File: src/rtl/pwm_regs_mc.sv
// Register file for a multi-channel PWM peripheral: shared counter configuration,
// NUM_CH compare/function channels, double-buffered active set, reset pulse and IRQ.
module pwm_regs_mc #(
  parameter int NUM_CH    = 4,
  parameter int CNT_W     = 16,
  parameter int RST_PULSE = 2
) (
  input  logic                      clk,
  input  logic                      rst_n,
  input  logic                      read,
  input  logic                      write,
  input  logic [5:0]                addr,
  input  logic [7:0]                data_write,
  output logic [7:0]                data_read,
  input  logic [CNT_W-1:0]          counter_val,
  input  logic                      period_end,
  output logic [CNT_W-1:0]          period,
  output logic                      en,
  output logic                      upnotdown,
  output logic [7:0]                prescale,
  output logic                      count_reset,
  output logic [NUM_CH-1:0]         pwm_en,
  output logic [2*NUM_CH-1:0]       functions,
  output logic [CNT_W*NUM_CH-1:0]   compare1,
  output logic [CNT_W*NUM_CH-1:0]   compare2,
  output logic                      irq
);

  localparam int         HI_W      = CNT_W - 8;
  localparam logic [3:0] PULSE_LEN = 4'(RST_PULSE);

  localparam logic [5:0] A_PER_LO = 6'h00;
  localparam logic [5:0] A_PER_HI = 6'h01;
  localparam logic [5:0] A_CTRL   = 6'h02;
  localparam logic [5:0] A_PRESC  = 6'h03;
  localparam logic [5:0] A_TRIG   = 6'h04;
  localparam logic [5:0] A_STATUS = 6'h07;
  localparam logic [5:0] A_IRQ_EN = 6'h08;
  localparam logic [5:0] A_COMMIT = 6'h09;

  // Bus protocol: read and write are single-cycle strobes sampled on clk. A read
  // returns its data on data_read in the following cycle; data_read is 0 otherwise.
  // A write in the same cycle as a read of the same address does not affect that read.

  logic [CNT_W-1:0] period_stg;
  logic             shadow_en;
  logic             pending;
  logic [1:0]       status;
  logic [1:0]       irq_en;
  logic [3:0]       pulse_cnt;

  logic [CNT_W-1:0] cmp1_stg [NUM_CH];
  logic [CNT_W-1:0] cmp2_stg [NUM_CH];
  logic [1:0]       func_stg [NUM_CH];
  logic [CNT_W-1:0] cmp1_act [NUM_CH];
  logic [CNT_W-1:0] cmp2_act [NUM_CH];
  logic [1:0]       func_act [NUM_CH];

  logic       glb_sel;
  logic       ch_sel;
  logic [2:0] ch_idx;
  logic       wr_ctrl;
  logic       wr_commit;
  logic       xfer;
  logic       follow;
  logic [1:0] status_clr;
  logic [1:0] status_set;
  logic [7:0] rd_mux;

  function automatic logic [7:0] hi_byte(input logic [CNT_W-1:0] v);
    logic [15:0] w;
    w = 16'(v);
    return w[15:8];
  endfunction

  assign glb_sel = (addr[5:4] == 2'b00);
  assign ch_idx  = addr[5:3] - 3'd2;
  assign ch_sel  = !glb_sel && (int'(ch_idx) < NUM_CH);

  assign wr_ctrl   = write && (addr == A_CTRL);
  assign wr_commit = write && (addr == A_COMMIT);

  // The active set loads from staging every cycle when unshadowed, else only on a
  // committed period boundary; staging writes on that edge are not yet visible.
  assign xfer   = shadow_en && pending && period_end;
  assign follow = !shadow_en || xfer;

  assign status_clr  = (write && (addr == A_STATUS)) ? data_write[1:0] : 2'b00;
  assign status_set  = {xfer, period_end};
  assign count_reset = (pulse_cnt != 4'd0);

  always_ff @(posedge clk or negedge rst_n) begin
    if (!rst_n) begin
      period_stg <= '0;
      period     <= '0;
      en         <= 1'b0;
      upnotdown  <= 1'b1;
      shadow_en  <= 1'b0;
      prescale   <= '0;
      pending    <= 1'b0;
      status     <= '0;
      irq_en     <= '0;
      irq        <= 1'b0;
      pulse_cnt  <= '0;
    end else begin
      if (write && addr == A_PER_LO) period_stg[7:0] <= data_write;
      if (write && addr == A_PER_HI) period_stg[CNT_W-1:8] <= data_write[HI_W-1:0];
      if (wr_ctrl) {shadow_en, upnotdown, en} <= data_write[2:0];
      if (write && addr == A_PRESC) prescale <= data_write;
      if (write && addr == A_IRQ_EN) irq_en <= data_write[1:0];
      if (follow) period <= period_stg;

      if (write && addr == A_TRIG) pulse_cnt <= PULSE_LEN;
      else if (pulse_cnt != 4'd0)  pulse_cnt <= pulse_cnt - 4'd1;

      if (!shadow_en || (wr_ctrl && !data_write[2])) pending <= 1'b0;
      else if (wr_commit)                            pending <= 1'b1;
      else if (xfer)                                 pending <= 1'b0;

      status <= (status & ~status_clr) | status_set;
      irq    <= |(status & irq_en);
    end
  end

  always_ff @(posedge clk or negedge rst_n) begin
    if (!rst_n) begin
      pwm_en <= '0;
      for (int k = 0; k < NUM_CH; k++) begin
        cmp1_stg[k] <= '0;
        cmp2_stg[k] <= '0;
        func_stg[k] <= '0;
        cmp1_act[k] <= '0;
        cmp2_act[k] <= '0;
        func_act[k] <= '0;
      end
    end else begin
      for (int k = 0; k < NUM_CH; k++) begin
        if (write && ch_sel && ch_idx == 3'(k)) begin
          case (addr[2:0])
            3'd0: cmp1_stg[k][7:0]       <= data_write;
            3'd1: cmp1_stg[k][CNT_W-1:8] <= data_write[HI_W-1:0];
            3'd2: cmp2_stg[k][7:0]       <= data_write;
            3'd3: cmp2_stg[k][CNT_W-1:8] <= data_write[HI_W-1:0];
            3'd4: begin
              pwm_en[k]   <= data_write[0];
              func_stg[k] <= data_write[2:1];
            end
            default: ;
          endcase
        end
        if (follow) begin
          cmp1_act[k] <= cmp1_stg[k];
          cmp2_act[k] <= cmp2_stg[k];
          func_act[k] <= func_stg[k];
        end
      end
    end
  end

  always_comb begin
    rd_mux = 8'h00;
    if (glb_sel) begin
      case (addr[3:0])
        4'h0: rd_mux = period_stg[7:0];
        4'h1: rd_mux = hi_byte(period_stg);
        4'h2: rd_mux = {5'b0, shadow_en, upnotdown, en};
        4'h3: rd_mux = prescale;
        4'h5: rd_mux = counter_val[7:0];
        4'h6: rd_mux = hi_byte(counter_val);
        4'h7: rd_mux = {6'b0, status};
        4'h8: rd_mux = {6'b0, irq_en};
        default: rd_mux = 8'h00;
      endcase
    end else if (ch_sel) begin
      for (int k = 0; k < NUM_CH; k++) begin
        if (ch_idx == 3'(k)) begin
          case (addr[2:0])
            3'd0: rd_mux = cmp1_stg[k][7:0];
            3'd1: rd_mux = hi_byte(cmp1_stg[k]);
            3'd2: rd_mux = cmp2_stg[k][7:0];
            3'd3: rd_mux = hi_byte(cmp2_stg[k]);
            3'd4: rd_mux = {5'b0, func_stg[k], pwm_en[k]};
            default: rd_mux = 8'h00;
          endcase
        end
      end
    end
  end

  always_ff @(posedge clk or negedge rst_n) begin
    if (!rst_n)    data_read <= '0;
    else if (read) data_read <= rd_mux;
    else           data_read <= '0;
  end

  for (genvar k = 0; k < NUM_CH; k++) begin : g_pack
    assign compare1[CNT_W*k +: CNT_W] = cmp1_act[k];
    assign compare2[CNT_W*k +: CNT_W] = cmp2_act[k];
    assign functions[2*k +: 2]        = func_act[k];
  end

endmodule

File: config.mk
export PLATFORM = asap7
export DESIGN_NAME = pwm_regs_mc
export DESIGN_NICKNAME = d
export VERILOG_FILES = /design/src/rtl/pwm_regs_mc.sv
export SDC_FILE = /design/constraint.sdc
export NUM_CORES = 1
export LEC_CHECK = 0
export BUFFER_PORTS_ARGS = -buffer_cell BUFx4_ASAP7_75t_R
export CAP_MARGIN = 10
export CORE_MARGIN = 2
export CORE_UTILIZATION = 35
export CORNER = TC
export CTS_CLUSTER_SIZE = 16
export DETAILED_ROUTE_END_ITERATION = 10
export HOLD_SLACK_MARGIN = 6.0
export PLACE_DENSITY_LB_ADDON = 0.3
export RECOVER_POWER = 100
export SLEW_MARGIN = 25
export SYNTH_ARGS = -nofsm -noshare
export SYNTH_HDL_FRONTEND = slang
export SYNTH_SLANG_ARGS = --single-unit
File: constraint.sdc
# times in ps, capacitances in fF
create_clock -name clk -period 605 [get_ports clk]
set_clock_uncertainty 20 [all_clocks]
set_input_delay 121 -clock clk [delete_from_list [all_inputs] [get_ports clk]]
set_output_delay 121 -clock clk [all_outputs]
set_load 5 [all_outputs]
# ---- Word level (Yosys, flattened, before mapping)
# Cells that the tools add are included.
# Widths: inputs -> output; s select.
dict set report totals {
  register_bits 337
  latch_bits 0
  n_memories 0
  input_bits 35
  ram_bits 0
  rom_bits 0
  wordCells 146
}
dict set report classes {
  addsub 2
  shift 0
  bitwise 4
  mux 18
  div 0
  reduce_logical 51
  eq_ne 21
  n_mul 0
  order_cmp 1
}
# cell n
set ops {}
lappend ops {{$pmux 8 s5} 4}
lappend ops {{$pmux 8 s8} 1}
lappend ops {{$mux 8} 7}
lappend ops {{$reduce_and 2->1} 20}
lappend ops {{$logic_and 1x1->1} 17}
lappend ops {{$eq 3x2->1 const B} 4}
lappend ops {{$eq 4x3->1 const B} 3}
lappend ops {{$eq 6x2->1 const B} 2}
lappend ops {{$eq 6x3->1 const B} 2}
lappend ops {{$eq 6x4->1 const B} 2}
lappend ops {{$eq 4x2->1 const B} 2}
lappend ops {{$mux 4} 2}
lappend ops {{$eq 3x1->1 const B} 2}
lappend ops {{$eq 6x1->1 const B} 1}
lappend ops {{$logic_not 3->1} 2}
lappend ops {{$logic_not 6->1} 1}
lappend ops {{$and 2x2->2} 2}
lappend ops {{$eq 4x1->1 const B} 1}
lappend ops {{$eq 4x4->1 const B} 1}
lappend ops {{$logic_not 4->1} 1}
lappend ops {{$reduce_bool 4->1} 1}
lappend ops {{$sub 4x1->4 const B} 1}
lappend ops {{$eq 3x3->1 const B} 1}
lappend ops {{$logic_not 1->1} 3}
lappend ops {{11 further kinds} 14}

# ---- Logic depth before layout (Yosys ltp)
# Gate-level depths: netlist of run 1.
dict set report depth {
  word_depth 9
  mapped_depth 9
  ltp_nobuf 6
}

# ---- Worst setup path before layout of run 1
# No wires, ideal clock.
dict set report synth_path {
  path_type {input to register}
  from {input addr[5]}
  to {register cmp1_stg[22] (netlist name)}
  t_required_ps 566.2
  setup_time_ps 18.8
  arrival_time_ps 317.1
  setup_slack_ps 249.1
  cell_stages 9
  cell_sequence {BUFx4f -> INVx1 -> OR4x1 -> BUFx3 -> OR2x2 -> BUFx6f -> BUFx6f -> NAND2x1 -> OA21x2}
}
dict set report synth_via {
  elab_chain_len 6
  word_cells_on_any_way 9
  cone_classes {add/sub (1); order compare (1); eq/ne (1); reduce/logical (6)}
}
# item line_no
set synth_lines {}
lappend synth_lines {{start: declaration} 12} ;# input logic [5:0] addr,
lappend synth_lines {{$sub 3x2->3 / $logic_not 2->1 (equally long branches)} {77, 76}}
lappend synth_lines {{$lt 3x3->1 / $logic_not 1->1 (equally long branches)} 78} ;# assign ch_sel = !glb_sel && (int'(ch_idx) < NUM_CH);
lappend synth_lines {{$logic_and 1x1->1} 78}
lappend synth_lines {{$logic_and 1x1->1} 138} ;# if (write && ch_sel && ch_idx == 3'(k)) begin
lappend synth_lines {{$logic_and 1x1->1 (*)} 138}
lappend synth_lines {{$reduce_and 2->1 (no line) (*)} -}
lappend synth_lines {{end signal: indexed assignment} 140} ;# 3'd0: cmp1_stg[k][7:0] <= data_write;
lappend synth_lines {{end signal: indexed assignment} 141} ;# 3'd1: cmp1_stg[k][CNT_W-1:8] <= data_write[HI_W-1:0];
lappend synth_lines {{end: declaration} 52} ;# logic [CNT_W-1:0] cmp1_stg [NUM_CH];
# Every way passes the cells marked *; elsewhere a longest branch is shown, timed or not.
# A chain may end at the register's enable or synchronous reset.

# ---- Worst setup path in the final report of run 1
dict set report layout_path {
  from {input addr[1]}
  to {register cmp2_stg[0] (netlist name)}
}
dict set report layout_via {
  elab_chain_len 2
}
# item line_no
set layout_lines {}
lappend layout_lines {{$eq 3x2->1} 139} ;# case (addr[2:0])
lappend layout_lines {{$reduce_and 2->1 (no line)} -}
lappend layout_lines {{end signal: indexed assignment} 142} ;# 3'd2: cmp2_stg[k][7:0] <= data_write;
lappend layout_lines {{end signal: indexed assignment} 143} ;# 3'd3: cmp2_stg[k][CNT_W-1:8] <= data_write[HI_W-1:0];
lappend layout_lines {{end: declaration} 53} ;# logic [CNT_W-1:0] cmp2_stg [NUM_CH];
# No other way between the ends.

==> results of run 1 <==
## power by group through the flow
stage | clock network (mW) | registers [mW] | logic (mW)
2_1_floorplan | 0 | 0.996 | 0.654
3_3_place_gp | 0 | 1.03 | 0.942
3_5_place_dp | 0 | 1.03 | 0.947
4_1_cts | 0.518 | 1.02 | 0.951
5_1_grt | 0.537 | 1.03 | 0.981
6_report | 0.513 | 1.02 | 0.935
## layout by cell type (no fill, tap or decap), types with 6 or more instances in the layout
master       synthesis  layout
TIEHIx1              1     337
AO221x1              6       6
OR2x2               10      10
BUFx2               66      13
BUFx4                0     206
OR3x1               21      21
BUFx16f              0      22
NAND2x1            224     224
AOI21x1             10      10
OA22x2              23      23
AND2x2              40      40
OA222x2             11      11
AND3x1               7       7
AO21x1             160     160
OR4x1                8       8
OA21x2             216     216
INVx1              189     192
DFFASRHQNx1        337     337
NOR2x1             124     136
OAI22x1             26      26
## state kept, by name, summed over array words and instances, names as in the netlist
name	count
cmp1_stg	64
cmp2_stg	64
compare1	64
compare2	64
period	16
period_stg	16
data_read	8
func_stg	8
functions	8
prescale	8
pulse_cnt	4
pwm_en	4
irq_en	2
status	2
en	1
irq	1
pending	1
shadow_en	1
upnotdown	1
## logic make-up (layout without fill, tap and decap cells)
logic type	Yosys count	count (layout)	share of synthesized area, %
AO/OA/AOI/OAI	474	474	21.0
AND/OR/NAND/NOR	455	455	17.3
flip-flops	337	337	53.6
buffers and inverters	309	447	8.07
other	1	337	0.0184
## critical path, stage by stage
cell    delay, ps
BUFx2          80
INVx1         105
OR3x1          88
NOR2x1         85
NOR2x1         25
AO21x1         26
## per-stage QoR
step	total power, mW	cell area [µm²]	cells
2_1_floorplan	1.65	253	1912
3_3_place_gp	1.97	273	2263
3_5_place_dp	1.97	273	2263
4_1_cts	2.48	281	2291
5_1_grt	2.54	279	2291
6_report	2.46	279	2291
## layer usage
layer	part of all wire, %	up-vias	wire (µm)
M3	47	1125	3020
M6	0	0	0
M5	4.4	0	286
M1	-	5690	-
M4	12	196	765
M7	0	-	0
M2	37	9335	2410
## worst paths after layout
kind / to / slack, ps / cells after the start
worst max register to register: compare1[21]$_DFFE_PN0P_ / 140 / 4
min in group asynchronous: compare1[14]$_DFFE_PN0P_ / 96 / 1
worst min register to register: irq$_DFF_PN0_ / 40 / 1
max in group asynchronous: period[13]$_DFFE_PN0P_ / 152 / 2
worst max-delay path: cmp2_stg[0]$_DFFE_PN0P_ / 118 / 6
worst min-delay path: status[0]$_DFF_PN0_ / 38 / 2
## cell type report
class	instances	area (µm²)	area share, %
Multi-Input combinational cell	929	90.4	32.4
Clock inverter	2	0.496	0.177
Sequential cell	337	128	45.7
Clock buffer	26	7.76	2.78
Tie cell	337	14.7	5.28
Tap cell	241	7.03	2.52
Timing Repair Buffer	223	22.4	8.03
Inverter	196	8.66	3.10
## cell usage after synthesis (all sizes together)
master and number:
AO22 5, AND5 4, AOI221 1, BUF 113, OR4 8, OA33 3
INV 196, AO32 2, AOI21 10, OA21 216, AND4 1, OAI22 26
OA222 11, OA22 23, OA211 5, OAI21 1, NAND2 226, NOR2 137
AOI22 1, AO222 1, AND3 7, AO33 3, DFFASRHQN 337, OR2 10
OR3 21, AO21 160, AO221 6, TIEHI 1, AND2 41
==> out/metrics.cfg, run 1 <==
[outcome]
outcome=finished, violations left
violations=max-slew violations

[sta]
fmax_ghz=2.05
finalCriticalPeriod_ps=487
fin_crit_sh_pct=80.4
hold_violations=0
fin_ws_ps=118
setup_tns_ps=0
worst_pin_slew_ps=479
drv_slew=96
hold_slack_ps=38.1
finalSetupViolations=0
relSlewSlack_pct=-49.8
grt_setup_unrepaired=false

[die]
pin_count=211
dieArea_um2=906
initial_utilization_pct=35.3
coreArea_um2=675
row_count=96
die_w_um=30.1
die-height_um=30.1

[power_and_ir_drop]
p_comb_share_pct=37.9
p_per_area_nw_per_um2=8830
leakagePower_nw=203
clockPowerShare_pct=20.8
switchingPower_mw=0.874
switching_share_pct=35.4
p_seq_share_pct=41.3
p_int_mw=1.59
vdd_ir_drop_max_v=0.00245

[critical_path]
worstSetupPathType=input port to register
startpoint=addr[1]
startpoint_type=input port
cp_data_arrival_time_ps=550
critPathMaxFanout=48
critPathRequiredTime_ps=668
r2r-start=pending$_DFFE_PN0P_
worstSetupEndpointType=register

[grt]
grt_first_pass_wirelength_um=9270
grt_usage_pct=8.31
grt-busiest-layer=M2
grt_remaining_overflow=0
grtUsagem3_pct=16.1
m2_usage_pct=19.4
grtUsagem4_pct=3.12
grt_pass1_vias=14200
grt_max_degree=102

[logic_synthesis]
synthDistinctLibCells=40
netlist_instances=1576
syn-mean-instance-area_um2=0.151
synth_area_leader_cell=DFFASRHQNx1
synth.area.top_cells=DFFASRHQNx1 54%, OA21x2 9.2%, NAND2x1 8.2%
seq_area_frac_synth_pct=53.6
synth_seq_cells=337
synth_top_area_share_pct=53.6
netlist_area_um2=238
yosysWarnings=1

[clock_network]
cts_resized=0
path_clk_slew_ps=14
clock_latency_ps=98
post-cts-setup-buffers=0
cts_tree=done
cts-buffers-inserted=25
htreeDepth=1
cts_buffer_depth=3
ctsHoldBuffers=0
clockRootBuffer=BUFx8
cts_sinks=337

[detailed_routing]
finalWirelength_um=6480
final_antenna_net_count=0
num_vias=16300
drt-vias-per-instance=7.13
drc_errors=0
drtIter0Drc=441
drtPass1Iterations=4
wire_per_inst_um=2.83

[place]
portBuffers=210
place_ws_ps=104
dp_hpwl_um=4780
place.gp.congestion=0.572

[min_path]
hp-class=input port to register
hold_start=period_end

[final_layout]
fill_cells=3403
final_util_pct=41.4
synthToLayoutAreaGrowth_pct=17.2
layout-drive-gt1-share_pct=27.9
fin_nets=2084
antenna_cells=0

[flow_run]
drv_cap=0

Power figures use the tool's default switching activity.
==> inputs of run 2 (changes only) <==
==> constraint.sdc (replaced) <==
# times in ps, capacitances in fF
create_clock -name clk -period 448 [get_ports clk]
set_clock_uncertainty 20 [all_clocks]
set_input_delay 89.6 -clock clk [delete_from_list [all_inputs] [get_ports clk]]
set_output_delay 89.6 -clock clk [all_outputs]
set_load 5 [all_outputs]
==> run 2 against run 1 <==
The run still ends with max-slew violations unresolved. Sequential power grew 35%. Setup slack lost 87 ps. Die area is the same. Via count grew 0.98%. Core utilization grew 0.15 points. Clock power grew 32%. Largest cell class unchanged.
==> out/metrics.cfg, run 2 (synthesis results as in run 1) <==
[detailed_routing]
drtIter0Drc=494  ; +12%
m4RoutedLength_um=755  ; -1.3%
wl_m3_um=3120  ; +3.5%
highest_layer=M5
wire_per_inst_um=2.87  ; +1.5%
drtPass1Iterations=4  ; unchanged
drt-vias-per-instance=7.16  ; +0.37%
m2_length_um=2450  ; +1.3%
num_vias=16500  ; +0.98%
finalWirelength_um=6620  ; +2.1%
drc_errors=0  ; unchanged
final_antenna_net_count=0  ; unchanged

[die]
initial_utilization_pct=35.3  ; unchanged
die_w_um=30.1  ; unchanged
die-height_um=30.1  ; unchanged
coreArea_um2=675  ; unchanged
pin_count=211  ; unchanged
row_count=96  ; unchanged
dieArea_um2=906  ; unchanged

[final_layout]
layout-drive-gt1-share_pct=28.5  ; +0.63 points
final_util_pct=41.6  ; +0.15 points
antenna_cells=0  ; unchanged
layout_common_cells=337 x DFFASRHQNx1, 337 x TIEHIx1, 225 x NAND2x1
stdcell_count=2305  ; +0.61%
seq_area_um2=128  ; unchanged
multiInputGateArea_um2=90.6  ; +0.19%
fill_cells=3388  ; -0.44%
fin_nets=2099  ; +0.72%
synthToLayoutAreaGrowth_pct=17.6

[grt]
grt_max_degree=89  ; -13%
grt_first_pass_wirelength_um=9440  ; +1.9%
grt_remaining_overflow=0  ; unchanged
grt_usage_pct=8.48  ; +0.17 points
grt_pass1_vias=14500  ; +1.9%

[place]
dp_hpwl_um=4900  ; +2.5%
place.gp.congestion=0.583  ; +1.8%
portBuffers=210  ; unchanged
post-place-cells=2275  ; +0.53%

[critical_path]
reg2reg_depth=4  ; unchanged
worstSetupPathType=input port to register
critPathMaxFanout=27  ; -44%
startpoint_type=input port
critPathTopFamily=buffers and inverters
worstSetupEndpointType=register
cp-endpoint=data_read[0]$_DFF_PN0_
cp_data_arrival_time_ps=481  ; -69 ps
path_buf_inv=2  ; unchanged
critPathRequiredTime_ps=512  ; -156 ps
r2r_end=period[13]$_DFFE_PN0P_
r2r-start=pending$_DFFE_PN0P_
cp_slowest_cell=INVx1
cp_cell_sequence=BUFx2, INVx1, NAND2x2, OA222x2, OAI22x1, AO222x2, OA21x2
critPathMaxStageDelay_ps=99  ; -6 ps
r2r_slack_ps=56  ; -85 ps
startpoint=addr[0]
path_depth=7  ; +1

[clock_network]
clock_latency_ps=94  ; -3 ps
post-cts-setup-buffers=0  ; unchanged
cts_tree=done
clockRootBuffer=BUFx8
cts_buffer_depth=3  ; unchanged
cts_sinks=337  ; unchanged
cts_resized=0  ; unchanged
cts-buffers-inserted=25  ; unchanged
htreeDepth=1  ; unchanged
path_clk_slew_ps=16  ; +2 ps

[power_and_ir_drop]
switchingPower_mw=1.18  ; +35%
switching_share_pct=35.5  ; +0.057 points
p_seq_share_pct=41.4  ; about the same
p_per_area_nw_per_um2=11800  ; +34%
p_int_mw=2.14  ; +35%
leakagePower_nw=205  ; +0.68%
p_comb_share_pct=38.2  ; +0.3 points
clockPowerShare_pct=20.4  ; -0.4 points
vdd_ir_drop_max_v=0.00373  ; +52%

[sta]
fin_crit_sh_pct=93.0
finalSetupViolations=0  ; unchanged
drv_slew=89  ; -7.3%
finalCriticalPeriod_ps=417
fmax_ghz=2.40
grt_setup_unrepaired=false
setup_tns_ps=0  ; unchanged
hold_violations=0  ; unchanged
worst_pin_slew_ps=433  ; -45.9 ps
relSlewSlack_pct=-35.4  ; +14 points

[min_path]
hp-class=input port to register

[flow_run]
drv_cap=0  ; unchanged

[outcome]
outcome=finished, violations left
violations=max-slew violations

## run 2: cell types whose count changed in the layout (fill, tap and decap cells not counted)
| cell | change |
|---|---|
| NAND2x1 | +1 |
| INVx8 | -1 |
| CKINVDCx10 | -1 |
| NOR2x1 | -4 |
| BUFx2 | +13 |
| BUFx3 | +1 |
| NAND2x2 | -1 |
| INVx11 | +1 |
| BUFx8 | -1 |
| BUFx6f | +2 |
| NOR2x2 | +4 |
## run 2: timing repair
action / in CTS / in global routing
endpoints found under the setup margin: 0 / 0
hold buffers: 3 / 0
hold endpoints to repair: 30 / 0
## run 2: per-layer routing
layer  vias to the layer above  global-route usage, %
M7                           -                      0
M6                           0                      0
M5                           0                   2.38
M4                         209                   2.70
M3                        1152                   16.5
M2                        9426                   20.1
M1                        5719                      -
## run 2: final cells by class
cell class,count,share of cell area [%]
Clock inverter,1,0.0676
Sequential cell,337,45.6
Tap cell,241,2.51
Tie cell,337,5.26
Multi-Input combinational cell,929,32.3
Inverter,196,3.09
Clock buffer,26,2.73
Timing Repair Buffer,238,8.45
## run 2: stage by stage
step,cell area [µm²],power [mW],hold slack [ps],worst slack (ps)
2_1_floorplan,253,2.23,35.6,123
3_3_place_gp,274,2.67,42.3,46.4
3_5_place_dp,274,2.68,42.6,43.2
4_1_cts,282,3.35,6.89,64.5
5_1_grt,280,3.43,6.10,30.1
6_report,280,3.32,10.5,31.5
## run 2: worst min-delay path by stage
stage,startpoint,end,cells after the start
final,read,data_read[0]$_DFF_PN0_,2
after global routing,read,data_read[2]$_DFF_PN0_,2
after CTS,read,data_read[0]$_DFF_PN0_,2
after detailed placement,status[1]$_DFF_PN0_,irq$_DFF_PN0_,1
after global placement,status[1]$_DFF_PN0_,irq$_DFF_PN0_,1
after floorplan,status[1]$_DFF_PN0_,irq$_DFF_PN0_,1
## run 2: power by group through the flow
| stage | clock, mW | sequential [mW] | combinational [mW] |
|---|---|---|---|
| finish | 0.677 | 1.38 | 1.27 |
| CTS | 0.685 | 1.37 | 1.29 |
| detailed placement | 0 | 1.39 | 1.29 |
| floorplan | 0 | 1.35 | 0.884 |
| global route | 0.711 | 1.39 | 1.33 |
| global placement | 0 | 1.39 | 1.28 |
==> inputs of run 3 (changes only) <==
--- a/config.mk
+++ b/config.mk
@@ -7,6 +7,7 @@
 export LEC_CHECK = 0
 export BUFFER_PORTS_ARGS = -buffer_cell BUFx4_ASAP7_75t_R
 export CAP_MARGIN = 10
+export CORE_ASPECT_RATIO = 2
 export CORE_MARGIN = 2
 export CORE_UTILIZATION = 35
 export CORNER = TC
==> constraint.sdc (replaced) <==
# times in ps, capacitances in fF
create_clock -name clk -period 410 [get_ports clk]
set_clock_uncertainty 20 [all_clocks]
set_input_delay 82 -clock clk [delete_from_list [all_inputs] [get_ports clk]]
set_output_delay 82 -clock clk [all_outputs]
set_load 5 [all_outputs]
==> run 3 against run 2 <==
The run still ends with max-slew violations unresolved. Non-clock buffer count is 11 higher. First-iteration DRC count down 12%. Via count fell by 1.7%. Setup slack worse by 20 ps. Sequential power increased by 9%. Core utilization rose by 0.35 points. Wire length shrank 6.2%.
==> out/metrics.cfg, run 3 (synthesis results as in run 1) <==
[power_and_ir_drop]
leakagePower_nw=207  ; +1.3%
vdd_ir_drop_max_v=0.00420  ; +12%
p_per_area_nw_per_um2=12800  ; +8.0%
total_power_mw=3.61  ; +8.8%

[die]
dieArea_um2=918  ; +1.4%
coreArea_um2=674  ; about the same
pin_count=211  ; unchanged
initial_utilization_pct=35.4  ; about the same
row_count=136  ; +42%
die_w_um=22.5  ; -25%
die-height_um=40.9  ; +36%

[final_layout]
layout_common_cells=337 x DFFASRHQNx1, 337 x TIEHIx1, 225 x NAND2x1
fin_nets=2110  ; +0.52%
fill_cells=3337  ; -1.5%
antenna_cells=0  ; unchanged
layout-drive-gt1-share_pct=28.8  ; +0.33 points
synthToLayoutAreaGrowth_pct=18.5
fin_area_um2=282  ; +0.77%

[detailed_routing]
drtPass1Iterations=4  ; unchanged
drtIter0Drc=434  ; -12%
final_antenna_net_count=0  ; unchanged
drc_errors=0  ; unchanged
finalWirelength_um=6210  ; -6.2%
num_vias=16200  ; -1.7%
drt-vias-per-instance=6.91  ; -3.5%
wire_per_inst_um=2.65  ; -7.9%

[sta]
drv_slew=78  ; -12%
fin_crit_sh_pct=97.3
setup_tns_ps=0  ; unchanged
finalCriticalPeriod_ps=399
grt_setup_unrepaired=false
fmax_ghz=2.51
relSlewSlack_pct=-9.94  ; +25 points
hold_violations=0  ; unchanged
worst_pin_slew_ps=352  ; -81.5 ps
finalSetupViolations=0  ; unchanged

[clock_network]
cts_tree=done
cts-buffers-inserted=25  ; unchanged
clock_latency_ps=96  ; +2 ps
clockRootBuffer=BUFx8
ctsHoldBuffers=6  ; +3
cts_sinks=337  ; unchanged
path_clk_slew_ps=15  ; about the same
cts_buffer_depth=3  ; unchanged
post-cts-setup-buffers=0  ; unchanged
htreeDepth=1  ; unchanged

[critical_path]
critPathMaxFanout=46  ; +70%
reg2reg_depth=5  ; +1
cp_data_arrival_time_ps=459  ; -21 ps
startpoint_type=input port
r2r-start=shadow_en$_DFFE_PN0P_
worstSetupEndpointType=register
startpoint=addr[1]
worstSetupPathType=input port to register
critPathRequiredTime_ps=470  ; -42 ps

[place]
place.gp.congestion=0.591  ; +1.4%
dp_hpwl_um=4540  ; -7.2%
portBuffers=210  ; unchanged
placed_area_um2=276  ; +0.62%

[min_path]
hold_start=data_write[5]
hold_depth=2  ; unchanged
hp-class=input port to register

[flow_run]
drv_cap=0  ; unchanged

[grt]
grt_remaining_overflow=0  ; unchanged
grt_pass1_vias=14200  ; -2.2%
grt_usage_pct=7.89  ; -0.59 points
grt_max_degree=93  ; +4.5%
grt_first_pass_wirelength_um=9040  ; -4.2%

[outcome]
outcome=finished, violations left
violations=max-slew violations

run 3: cell count changes in the layout (fill, tap and decap cells not counted), moves of 2 or more:
cell    before  now
BUFx4      206  208
NOR2x1     132  136
BUFx24       0    2
NOR2x2       5    1
BUFx3        4   10
BUFx2       26   30
BUFx6f       2    0
INVx1      192  190
run 3: power breakdown:
group	switching (mW)	internal, mW
sequential	0.182	1.31
combinational	0.745	0.636
clock	0.341	0.396
total	1.27	2.35
run 3: worst paths after layout:
path / end / slack (ps)
max: data_read[0]$_DFF_PN0_ / 11
min: cmp1_stg[37]$_DFFE_PN0P_ / 16
max reg2reg: compare1[63]$_DFFE_PN0P_ / 26
min reg2reg: irq$_DFF_PN0_ / 39
max in group asynchronous: compare2[3]$_DFFE_PN0P_ / 125
min in group asynchronous: prescale[1]$_DFFE_PN0P_ / 38
run 3: critical path, cell delays in order:
cell and delay, ps:
BUFx4 23, BUFx2 72, NAND2x1 118, OA222x2 68, OAI22x1 12, AO222x2 45
OA21x2 24
run 3: layout make-up:
class	count	area, µm²	share of cell area [%]
Tap cell	272	7.93	2.81
Clock inverter	1	0.190	0.0671
Sequential cell	337	128	45.2
Timing Repair Buffer	249	25.1	8.88
Tie cell	337	14.7	5.22
Multi-Input combinational cell	929	90.4	32.0
Inverter	196	8.73	3.09
Clock buffer	26	7.65	2.71
run 3: layer usage:
| layer | up-vias | routed length (µm) | GRT usage (%) |
|---|---|---|---|
| M1 | 5741 | - | - |
| M2 | 9355 | 2410 | 18.9 |
| M3 | 1029 | 2950 | 15.5 |
| M4 | 97 | 748 | 3.13 |
| M5 | 0 | 99 | 1.06 |
| M6 | 0 | 0 | 0 |
| M7 | - | 0 | 0 |
run 3: stage by stage:
step	cells	util, %	hold slack, ps	setup WS [ps]
after floorplan	1912	-	35.3	93.1
after global placement	2313	40.9	38.0	31.9
after detailed placement	2313	40.9	37.8	27.8
after CTS	2346	42.1	12.2	35.1
after global routing	2347	41.9	11.6	13.0
final	2347	41.9	16.5	11.2
